### src/rtl/nes_poll_controller.sv
// NES pad poller: latch pulse, seven shift clocks and eight samples per read,
// then presents the decoded button byte with a one-cycle valid strobe.
module nes_poll_controller #(
   parameter int TICK_DIV    = 288,
   parameter int POLL_PERIOD = 800000
) (
   input  logic       clk,
   input  logic       reset,
   input  logic       start,
   input  logic       auto_en,
   input  logic       nes_data,
   output logic       nes_latch,
   output logic       nes_clk,
   output logic [7:0] buttons,
   output logic       buttons_valid,
   output logic       busy
);

   localparam int TICK_W = $clog2(TICK_DIV);
   localparam int POLL_W = $clog2(POLL_PERIOD);
   localparam logic [TICK_W-1:0] TICK_LAST = TICK_W'(TICK_DIV - 1);
   localparam logic [POLL_W-1:0] POLL_LAST = POLL_W'(POLL_PERIOD - 1);

   typedef enum logic [2:0] {IDLE, LATCH, SAMPLE, CLK_HI, DONE} state_t;

   state_t            state, stateNext;
   logic [TICK_W-1:0] tickCnt;
   logic              tickLast;
   logic [2:0]        bitIdx, bitIdxNext;
   logic              pending, pendingNext;
   logic [POLL_W-1:0] pollCnt;
   logic              autoTick;
   logic              trigger;
   logic              dataSync_p0, dataSync_p1;
   logic [6:0]        raw;
   logic              sampleEn;
   logic              loadButtons;

   // Stage p0/p1: pad data synchronizer, idles at the released (1) level
   always_ff @(posedge clk or posedge reset) begin
      if (reset) begin
         dataSync_p0 <= 1'b1;
         dataSync_p1 <= 1'b1;
      end else begin
         dataSync_p0 <= nes_data;
         dataSync_p1 <= dataSync_p0;
      end
   end

   always_ff @(posedge clk or posedge reset) begin
      if (reset)
         pollCnt <= '0;
      else if (!auto_en || pollCnt == POLL_LAST)
         pollCnt <= '0;
      else
         pollCnt <= pollCnt + 1'b1;
   end

   assign autoTick = auto_en && (pollCnt == POLL_LAST);
   assign trigger  = start | autoTick;
   assign tickLast = (tickCnt == TICK_LAST);

   // Prescaler restarts whenever the state changes so every phase gets full ticks.
   always_ff @(posedge clk or posedge reset) begin
      if (reset)
         tickCnt <= '0;
      else if (busy && stateNext == state && !tickLast)
         tickCnt <= tickCnt + 1'b1;
      else
         tickCnt <= '0;
   end

   always_ff @(posedge clk or posedge reset) begin
      if (reset) begin
         state   <= IDLE;
         bitIdx  <= '0;
         pending <= 1'b0;
      end else begin
         state   <= stateNext;
         bitIdx  <= bitIdxNext;
         pending <= pendingNext;
      end
   end

   always_comb begin
      stateNext     = state;
      bitIdxNext    = bitIdx;
      pendingNext   = pending;
      sampleEn      = 1'b0;
      loadButtons   = 1'b0;
      nes_latch     = 1'b0;
      nes_clk       = 1'b0;
      buttons_valid = 1'b0;
      busy          = (state != IDLE);
      if (busy && trigger)
         pendingNext = 1'b1;
      case (state)
         IDLE: begin
            if (trigger || pending) begin
               stateNext   = LATCH;
               pendingNext = 1'b0;
               bitIdxNext  = '0;
            end
         end
         LATCH: begin
            // bitIdx counts the two latch ticks before it becomes the bit index
            nes_latch = 1'b1;
            if (tickLast) begin
               if (bitIdx == 3'd1) begin
                  stateNext  = SAMPLE;
                  bitIdxNext = '0;
               end else begin
                  bitIdxNext = 3'd1;
               end
            end
         end
         SAMPLE: begin
            if (tickLast) begin
               sampleEn = 1'b1;
               if (bitIdx == 3'd7) begin
                  stateNext   = DONE;
                  loadButtons = 1'b1;
               end else begin
                  stateNext = CLK_HI;
               end
            end
         end
         CLK_HI: begin
            nes_clk = 1'b1;
            if (tickLast) begin
               bitIdxNext = bitIdx + 3'd1;
               stateNext  = SAMPLE;
            end
         end
         DONE: begin
            buttons_valid = 1'b1;
            if (pending) begin
               stateNext   = LATCH;
               pendingNext = 1'b0;
               bitIdxNext  = '0;
            end else begin
               stateNext = IDLE;
            end
         end
         default: stateNext = IDLE;
      endcase
   end

   // Stage p2: bit capture; the last bit goes straight into the output byte
   always_ff @(posedge clk) begin
      if (sampleEn && bitIdx != 3'd7)
         raw[bitIdx] <= dataSync_p1;
   end

   always_ff @(posedge clk or posedge reset) begin
      if (reset)
         buttons <= 8'h00;
      else if (loadButtons)
         buttons <= ~{dataSync_p1, raw};
   end

endmodule

### config.mk
export PLATFORM = asap7
export DESIGN_NAME = nes_poll_controller
export DESIGN_NICKNAME = d
export VERILOG_FILES = /design/src/rtl/nes_poll_controller.sv
export SDC_FILE = /design/constraint.sdc
export NUM_CORES = 1
export LEC_CHECK = 0
export ABC_CLOCK_PERIOD_IN_PS = 850
export BUFFER_PORTS_ARGS = -buffer_cell BUFx2_ASAP7_75t_R
export CORE_MARGIN = 1
export CORE_UTILIZATION = 55
export CORNER = TC
export DETAILED_ROUTE_END_ITERATION = 8
export PLACE_DENSITY = 0.75
export SYNTH_ARGS = -nofsm -noshare
export SYNTH_HDL_FRONTEND = slang
export SYNTH_SLANG_ARGS = --single-unit
### constraint.sdc
# times in ps, capacitances in fF
create_clock -name clk -period 850 [get_ports clk]
set_clock_uncertainty 15 [all_clocks]
set_input_delay 127.5 -clock clk [delete_from_list [all_inputs] [get_ports clk]]
set_output_delay 127.5 -clock clk [all_outputs]
set_load 5 [all_outputs]
Word-level counts from Yosys, hierarchy flattened
Cells that the tools add are included.

RAM bits: 0. Output and inout port bits: 12. Memories: 0. Bits in latches: 0. Bits in read-only memories: 0. Input bits: 5. Flip-flop bits (word level): 53.

Order comparisons: 2. Reduce and logical (&&, ||, !) cells: 14. Equality and inequality tests: 14. Shift-type cells: 0. Mux-type cells: 31. Divide/modulo/power cells: 0. $mul: 0. Add/subtract/negate cells: 3. Bitwise logic cells: 2.

Operators by type and width (number): two-way mux 3 bit (10); adder 20 x 1 -> 20 bit, second input constant (1); == test 20 bit, second input constant (1); two-way mux 20 bit (1); case mux 3 bit (5 select lines) (1); two-way mux 1 bit (14); case mux 3 bit (4 select lines) (1); adder 9 x 1 -> 9 bit, second input constant (1); == test 9 bit, second input constant (1); two-way mux 9 bit (1); != test 2 bit, second input constant (4); inverter 8 bit (1); bitwise mux 7 bit (1); == test 3 x 1 -> 1 bit, second input constant (2); == test 3 x 2 -> 1 bit, second input constant (2); == test 3 bit, second input constant (2); logical AND 1 bit (6); AND reduction 5 bit (1); less-than comparator 3 x 4 -> 1 bit, second input constant (1); nonzero test 4 bit (1); adder 3 x 1 -> 3 bit, second input constant (1); demux 1 bit (select 3 bit) (1); == test 3 bit (1); >= comparator 3 x 1 -> 1 bit, second input constant (1); 7 further kinds (9).

Depth between registers and ports, before layout
Gate-level depths: netlist of the first run.

Depth in word-level cells: 10. Mapped depth: 7.

Worst setup path after synthesis of the first run
No wires, ideal clock.

Kind: reg2reg. From: register tickCnt[0]. To: register raw[2]. Setup time: 19.1 ps. Setup slack: 507.4 ps. Required time: 815.9 ps. Path buffers: 1. Period minus slack after synthesis: 342.6 ps. Cell stages (with the launch flop): 7. Arrival time: 308.5 ps. Cells stage by stage: DFFASRHQNx1 OR5x1 OR4x1 BUFx3 OR5x1 NAND2x1 OA21x2.

Longest elaborated chain between the ends: 4.

RTL lines: start: declaration (RTL line 27) `logic [TICK_W-1:0] tickCnt;`; start signal: assignment (RTL line 68) `tickCnt <= tickCnt + 1'b1;`; == test 9 bit (RTL line 61) `assign tickLast = (tickCnt == TICK_LAST);`; two-way mux 1 bit (RTL line 118) `if (tickLast) begin`; two-way mux 1 bit (RTL line 97) `case (state)`; logical AND 1 bit (RTL line 151) `if (sampleEn && bitIdx != 3'd7)`; end signal: indexed assignment (RTL line 152) `raw[bitIdx] <= dataSync_p1;`; end: declaration (RTL line 35) `logic [6:0] raw;`.

Every way passes these cells. A chain may end at the register's enable or synchronous reset.

Worst setup path after layout of the first run
From: register state[0]. To: output nes_clk.

Longest elaborated chain between the ends: 2.

RTL lines: start: declaration (RTL line 26) `state_t state, stateNext;`; start signal: assignment (RTL line 79) `state <= stateNext;`; == test 3 x 2 -> 1 bit (RTL line 97); two-way mux 1 bit (RTL line 97); end: declaration (RTL line 13) `output logic nes_clk,`.

Every way passes these cells.

==> flow_summary.toml, run 1 <==
[outcome]
status = "finished clean"

[synth]
syn_inst = 260
synth_compound_area_frac = 0.1179
ys_types = 28
synth_comb_area_leader = "simple AND/OR/NAND/NOR gates"
synth_warnings = 1
synthAdderAreaFrac = 0
syn-cell-area_um2 = 38.45
syn_avg_cell_area_um2 = 0.1479
synth-simple-area-share = 0.2856
synth_seq_cells = 53
synth-seq-area-share = 0.5066
synthXorXnorAreaFrac = 0.03754

[clock_network]
cts_buffers = 5
cts_setup_buffers = 0
clk_pin_slew_worst_paths_ps = 49
hold_buffers = 0
post_cts_resized = 0
cts_root_buffer = "BUFx2"
cts_max_level = 2
numClockSinks = 53
cts_tree = "built"
worstSkewPairLatency_ps = 60
clk_path_buf_depth = 2

[timing]
max-slew-margin-rel = 0.3637
grt_setup_unrepaired = "false"
tightest_slew_ps = 203.6
max_freq_mhz = 2408
fin_crit_sh = 0.4886
drv_slew = 0
finalHoldViolCount = 0
tns_ps = 0
period_needed_ps = 415.3
setup_viol = 0

[worst_setup_path]
slowest_stage = "DFFASRHQNx1"
required_ps = 708
cp.arrival_ps = 273
timing_worst_setup_path_type = "reg -> out"
crit_fanout = 8
end_kind = "output port"
slowest_delay_ps = 96
cp_cell_sequence = "INVx1 -> AND3x1 -> BUFx2"
start_kind = "flop"

[finish]
num-fill-cells = 348
final_area_um2 = 43.19
areaGrowthSynthToFinish_pct = 12.33
layout-drive-gt1-share = 0.2320
antenna_cells = 0
fin_nets = 323

[placement]
placed_cell_area_um2 = 42.57
gp_congestion = 0.5393
port_buffers = 16
dp.final_hpwl_um = 432.5

[power]
p_leak_nw = 32.54
power_density_mw_per_mm2 = 1983
vdd_drop_max_uv = 594.3

[grt]
gr-usage-all-layers = 0.06895
overflow = 0
grt_pass1_vias = 2277
grt_max_degree = 47
grt_pass1_wl_um = 992

[min_path]
hold_class = "reg -> reg"

[routing]
wl_m3_um = 297
drc = 0
wirelength_um = 582
wl_m4_um = 47
drtIter0Drc = 20
topRoutingLayerUsed = "M5"
wl_m2_um = 221
vias = 2505
drt.antenna.violating_nets = 0
drt_first_pass_iters = 3
wl_per_cell_um = 1.536
routed_via_density = 6.609

[floorplanning]
die_w_um = 10.36
initial_core_util = 0.5708
io_pins = 17
coreArea_um2 = 67.36
rows = 30
dieArea_um2 = 107.3
die_h_um = 10.36

[job]
maxCapViolCount = 0
==> flip-flops by register name, summed over array words and instances (netlist names) <==
| register | flops |
|---|---|
| pollCnt | 20 |
| pending | 1 |
| tickCnt | 9 |
| raw | 7 |
| buttons | 8 |
| dataSync_p1 | 1 |
| dataSync_p0 | 1 |
| bitIdx | 3 |
| state | 3 |
==> power breakdown <==
part           internal (W)  leakage, nW  switching (W)
Sequential        0.0000485         8.55    0.000000535
Clock            0.00000850        0.614      0.0000234
Combinational   0.000000967         23.4     0.00000366
Total             0.0000580         32.5      0.0000276
==> cells in the final DEF (no fill, tap or decap), drive strengths merged <==
cell type,count
AND2,13
AND3,27
AND4,2
AND5,1
AO21,5
AO221,1
AOI21,4
AOI211,1
AOI221,1
BUF,22
DFFASRHQN,46
DFFHQN,7
INV,29
NAND2,20
NOR2,5
OA21,13
OA211,1
OAI21,13
OAI22,1
OR2,12
OR3,21
OR4,9
OR5,10
TIEHI,46
XNOR2,4
XOR2,5
==> path summary, 6_finish.rpt <==
path | startpoint | endpoint | slack (ps) | depth (start not counted)
max in group asynchronous | reset | dataSync_p1$_DFF_PP1_ | 643 | 2
max | state[0]$_DFF_PP0_ | nes_clk | 435 | 3
max reg2reg | tickCnt[0]$_DFF_PP0_ | buttons[5]$_DFFE_PP0P_ | 461 | 5
min reg2reg | dataSync_p0$_DFF_PP1_ | dataSync_p1$_DFF_PP1_ | 30 | 1
min in group asynchronous | reset | pollCnt[3]$_DFF_PP0_ | 86 | 2
min | dataSync_p0$_DFF_PP1_ | dataSync_p1$_DFF_PP1_ | 30 | 1
==> metrics by stage <==
step	hold slack [ps]	utilization	cells	worst slack [ps]	power (W)
after detailed placement	33.37	0.6320	371	470.0	0.00005571
after floorplan	31.63	-	305	507.4	0.00005509
after CTS	31.34	0.6411	379	433.4	0.00008655
after global routing	32.01	0.6411	379	424.1	0.00008869
after global placement	31.77	0.6320	371	476.0	0.00005567
final	29.86	0.6411	379	434.7	0.00008564
==> logic make-up after synthesis <==
logic type      Yosys count
other cells               1
buf+inv                  37
xor+xnor                  9
simple gates            120
flops                    53
compound gates           40
==> synth_stat cells (all sizes together) <==
library cell   n  area (µm²)
DFFASRHQN     46       17.44
AND3          27       2.362
INV           27       1.196
OR3           21       1.837
NAND2         20       1.750
AND2          13       1.137
OA21          13       1.327
OAI21         13       1.516
OR2           12       1.050
BUF           10      0.7727
OR5           10       1.166
OR4            9      0.9185
DFFHQN         7       2.041
AO21           5      0.4374
NOR2           5      0.4374
XOR2           5      0.8019
AOI21          4      0.4666
XNOR2          4      0.6415
AND4           2      0.2041
AND5           1      0.1166
AO221          1      0.1458
AOI211         1      0.1750
AOI221         1      0.2041
OA211          1      0.1166
OAI22          1      0.1458
TIEHI          1     0.04374
==> critical path: cells and delay by family, from the launching register on <==
| kind | cells | cell delay (ps) |
|---|---|---|
| flops | 1 | 96 |
| buf+inv | 2 | 72 |
| simple gates | 1 | 45 |
==> layout make-up <==
cell class	instances	area, µm²	share of cell area
Sequential cell	53	19.48	0.4510
Multi-Input combinational cell	169	16.96	0.3926
Tie cell	46	2.012	0.04659
Tap cell	60	1.750	0.04051
Inverter	27	1.210	0.02802
Timing Repair Buffer	16	1.166	0.02701
Clock buffer	6	0.4374	0.01013
Clock inverter	2	0.1750	0.004051
==> routing by layer <==
layer,track usage,vias to the layer above
M2,0.1564,1396
M5,0.02012,0
M6,0,0
M7,0,-
M4,0.01748,17
M3,0.1419,131
M1,-,961
Note: power is estimated with default switching activity, not from simulation.
==> run 2, diff against run 1 <==
- ABC_CLOCK_PERIOD_IN_PS: 850 -> 390
- clock period: 850 -> 390 ps (I/O delays scaled with it)
==> flow_summary.toml, run 2 (same netlist as run 1, synthesis figures left out) <==
[clock_network]
clk_path_buf_depth = 2
post_cts_resized = 0
cts_max_level = 2
worstSkewPairLatency_ps = 59
numClockSinks = 53
clk_pin_slew_worst_paths_ps = 46
cts_buffers = 5
cts_root_buffer = "BUFx2"
cts_setup_buffers = 0
cts_tree = "built"
hold_buffers = 3

[floorplanning]
initial_core_util = 0.5708
dieArea_um2 = 107.3
coreArea_um2 = 67.36
die_h_um = 10.36
rows = 30
die_w_um = 10.36
io_pins = 17

[routing]
drt.antenna.violating_nets = 0
wirelength_um = 596
wl_per_cell_um = 1.532
drc = 0
drt_first_pass_iters = 3
drtIter0Drc = 44
routed_via_density = 6.450
vias = 2509

[finish]
layout-drive-gt1-share = 0.2553
num-fill-cells = 362
largest_reg_flops = 20
areaGrowthSynthToFinish_pct = 14.45
fin_nets = 333
final_util = 0.6532
top_register = "pollCnt"
top_regs = "pollCnt: 20 flops, tickCnt: 9 flops, buttons: 8 flops"
antenna_cells = 0
final_cell_mix = "DFFASRHQNx1, TIEHIx1, AND3x1"

[worst_setup_path]
cp_cell_sequence = "OR4x1 -> OR2x2 -> OR5x1 -> AND2x2 -> OA211x2"
slowest_stage = "DFFASRHQNx1"
cp.arrival_ps = 402
crit_fanout = 13
required_ps = 432
start_kind = "flop"
end_kind = "flop"
slowest_delay_ps = 85
timing_worst_setup_path_type = "reg -> reg"

[timing]
drv_slew = 0
setup_viol = 0
max_freq_mhz = 2781
fin_crit_sh = 0.9221
period_needed_ps = 359.6
finalHoldViolCount = 0
setup_slack_ps = 30.38
grt_setup_unrepaired = "false"
tns_ps = 0
tightest_slew_ps = 98.80
max-slew-margin-rel = 0.6913

[placement]
port_buffers = 16
place_ws_ps = 39.08
gp_congestion = 0.5323
dp.final_hpwl_um = 451

[grt]
grt_pass1_vias = 2277
grt_pass1_wl_mm = 1.022
grt_max_degree = 34
overflow = 0
gr-usage-all-layers = 0.07118

[power]
power_density_mw_per_mm2 = 4244
total_power_w = 0.0001868
vdd_drop_max_uv = 1731
p_leak_nw = 33.94

[outcome]
status = "finished clean"

[job]
maxCapViolCount = 0

[min_path]
hold_class = "in -> async"
-- run 2: cell count changes in the layout (fill, tap and decap cells not counted) --
cell / previous run / this run
INVx3: 1 / 0
INVx4: 0 / 2
INVx5: 1 / 0
BUFx2: 22 / 26
BUFx3: 0 / 6
-- run 2: layout make-up --
class / instances / area, µm² / share of cell area
multi-input cells: 169 / 16.96 / 0.3854
repair buffers: 26 / 1.983 / 0.04506
flip-flops and latches: 53 / 19.48 / 0.4427
clock buffers: 6 / 0.4374 / 0.009940
inverters: 27 / 1.210 / 0.02750
well taps: 60 / 1.750 / 0.03976
clock inverters: 2 / 0.1750 / 0.003976
tie cells: 46 / 2.012 / 0.04573
-- run 2: final timing paths --
check | from | to | slack [ps] | depth (start not counted)
max in group asynchronous | reset | tickCnt[1]$_DFF_PP0_ | 263 | 4
min in group clk | nes_data | dataSync_p0$_DFF_PP1_ | 10 | 3
hold reg to reg | dataSync_p0$_DFF_PP1_ | dataSync_p1$_DFF_PP1_ | 30 | 1
setup / recovery | pollCnt[0]$_DFF_PP0_ | pollCnt[13]$_DFF_PP0_ | 30 | 5
setup reg to reg | pollCnt[0]$_DFF_PP0_ | pollCnt[13]$_DFF_PP0_ | 30 | 5
hold / removal | reset | pollCnt[1]$_DFF_PP0_ | 4 | 3
-- run 2: power by group --
| group | internal [W] | leakage, nW | total, W | switching, W |
|---|---|---|---|---|
| clock network | 0.0000183 | 0.614 | 0.0000688 | 0.0000506 |
| registers | 0.000106 | 8.55 | 0.000107 | 0.00000108 |
| logic | 0.00000281 | 24.8 | 0.0000111 | 0.00000826 |
-- run 2: layer usage --
metal,part of all wire,track usage,vias to the layer above,routed length (µm)
M1,-,-,981,-
M2,0.39,0.1679,1387,232
M3,0.51,0.1405,121,305
M4,0.067,0.01562,20,40
M5,0.029,0.02476,0,17
M6,0,0,0,0
M7,0,0,-,0
-- run 2: critical path: cells and delay by family, from the launching register on --
family          cells  cell delay (ps)
simple gates        4              210
flops               1               85
compound gates      1               46
-- run 2: per-stage QoR --
step	cell area, µm²	std cells	hold WS (ps)
floorplan	40.42	305	31.63
global placement	43.10	377	31.82
detailed placement	43.10	377	32.41
CTS	43.93	388	1.880
global route	44.00	389	0.7557
finish	44.00	389	3.561
==> run 3, diff against run 2 <==
- CTS_BUF_LIST: not set -> BUFx4_ASAP7_75t_R BUFx8_ASAP7_75t_R BUFx16f_ASAP7_75t_R
==> flow_summary.toml, run 3 (same netlist as run 1, synthesis figures left out) <==
[outcome]
status = "finished clean"

[routing]
drtIter0Drc = 53
vias = 2481
drc = 0
routed_via_density = 6.394
wl_per_cell_um = 1.534
drt_first_pass_iters = 3
wirelength_um = 595
drt.antenna.violating_nets = 0

[clock_network]
cts_max_level = 2
worstSkewPairLatency_ps = 59
cts_tree = "built"
cts_buffers = 5
cts_root_buffer = "BUFx4"
clk_path_buf_depth = 2
cts_setup_buffers = 0
numClockSinks = 53
clk_pin_slew_worst_paths_ps = 30

[min_path]
hold_class = "in -> async"

[power]
p_int_w = 0.0001394
switchingPower_w = 0.00005992
p_leak_nw = 34.18
sequentialPowerShare = 0.539
clockPowerShare = 0.407
power_density_mw_per_mm2 = 4520
vdd_drop_max_uv = 1609
combPwrFrac = 0.055
netSwitchingFraction = 0.3006
total_power_w = 0.0001993

[timing]
setup_viol = 0
fin_crit_sh = 0.9213
tns_ps = 0
grt_setup_unrepaired = "false"
hold_slack_ps = 6.533
max_freq_mhz = 2783
drv_slew = 0
period_needed_ps = 359.3
max-slew-margin-rel = 0.6968
tightest_slew_ps = 97.02
finalHoldViolCount = 0

[finish]
top_register = "pollCnt"
fin_nets = 332
num-fill-cells = 358
stdcell_count = 388
final_area_um2 = 44.10
antenna_cells = 0
top_regs = "pollCnt: 20 flops, tickCnt: 9 flops, buttons: 8 flops"
final_cell_mix = "DFFASRHQNx1, TIEHIx1, AND3x1"
areaGrowthSynthToFinish_pct = 14.72
largest_reg_flops = 20
layout-drive-gt1-share = 0.2530

[grt]
gr-usage-all-layers = 0.07124
grt_max_degree = 34
grt_pass1_wl_mm = 1.024
grt_pass1_vias = 2282
overflow = 0

[floorplanning]
initial_core_util = 0.5708
die_h_um = 10.36
coreArea_um2 = 67.36
die_w_um = 10.36
rows = 30
dieArea_um2 = 107.3
io_pins = 17

[placement]
dp.final_hpwl_um = 451
placed_cell_area_um2 = 43.10
placed_cells = 377
gp_congestion = 0.5323
port_buffers = 16

[worst_setup_path]
end_kind = "flop"
required_ps = 430
timing_worst_setup_path_type = "reg -> reg"
start_kind = "flop"
crit_fanout = 13
cp.arrival_ps = 399

[job]
maxCapViolCount = 0
## run 3: changes by cell type in the layout (fill, tap and decap cells not counted)
cell / before / now
BUFx2: 26 / 19
BUFx4: 0 / 6
## run 3: what timing repair did
action | in CTS | in global routing
endpoints found under the hold margin | 14 | 0
endpoints found under the setup margin | 0 | 0
gates resized for setup | 0 | 0
hold buffers | 3 | 0
## run 3: worst paths after layout
kind | start | endpoint | slack [ps] | depth (start not counted)
max in group asynchronous | reset | tickCnt[2]$_DFF_PP0_ | 263 | 4
worst max register to register | pollCnt[0]$_DFF_PP0_ | pollCnt[13]$_DFF_PP0_ | 31 | 5
worst min register to register | dataSync_p0$_DFF_PP1_ | dataSync_p1$_DFF_PP1_ | 30 | 1
worst max-delay path | pollCnt[0]$_DFF_PP0_ | pollCnt[13]$_DFF_PP0_ | 31 | 5
min in group clk | auto_en | pollCnt[4]$_DFF_PP0_ | 8 | 2
worst min-delay path | reset | pollCnt[1]$_DFF_PP0_ | 7 | 3
## run 3: stage by stage
step / util / setup slack, ps
final: 0.6548 / 30.71
after global routing: 0.6548 / 23.47
after CTS: 0.6548 / 33.79
after detailed placement: 0.6398 / 39.08
after global placement: 0.6398 / 42.30
after floorplan: - / 47.43
## run 3: power groups by stage
stage / Clock, W / Combinational (W) / Sequential, W
2_1_floorplan: 0 / 0.00000882 / 0.000111
3_3_place_gp: 0 / 0.0000102 / 0.000111
3_5_place_dp: 0 / 0.0000103 / 0.000111
4_1_cts: 0.0000823 / 0.0000108 / 0.000107
5_1_grt: 0.0000861 / 0.0000117 / 0.000107
6_report: 0.0000810 / 0.0000109 / 0.000107
## run 3: critical path, stage by stage, from the launching register on
cell and delay, ps:
DFFASRHQNx1 80, OR4x1 65, OR2x2 40, OR5x1 62, AND2x2 42, OA211x2 47
## run 3: final cells by class
class / instances / area, µm² / area share
Tap cell: 60 / 1.750 / 0.03967
Sequential cell: 53 / 19.48 / 0.4417
Inverter: 27 / 1.210 / 0.02744
Multi-Input combinational cell: 169 / 16.96 / 0.3845
Tie cell: 46 / 2.012 / 0.04562
Timing Repair Buffer: 25 / 1.910 / 0.04331
Clock buffer: 6 / 0.6124 / 0.01388
Clock inverter: 2 / 0.1750 / 0.003967
## run 3: per-layer routing
layer	share of wire	track usage	up-vias	wire length [µm]
M7	0	0	-	0
M6	0	0	0	0
M1	-	-	979	-
M2	0.39	0.1683	1364	230
M5	0.025	0.02592	0	15
M3	0.51	0.1405	123	306
M4	0.071	0.01450	15	42
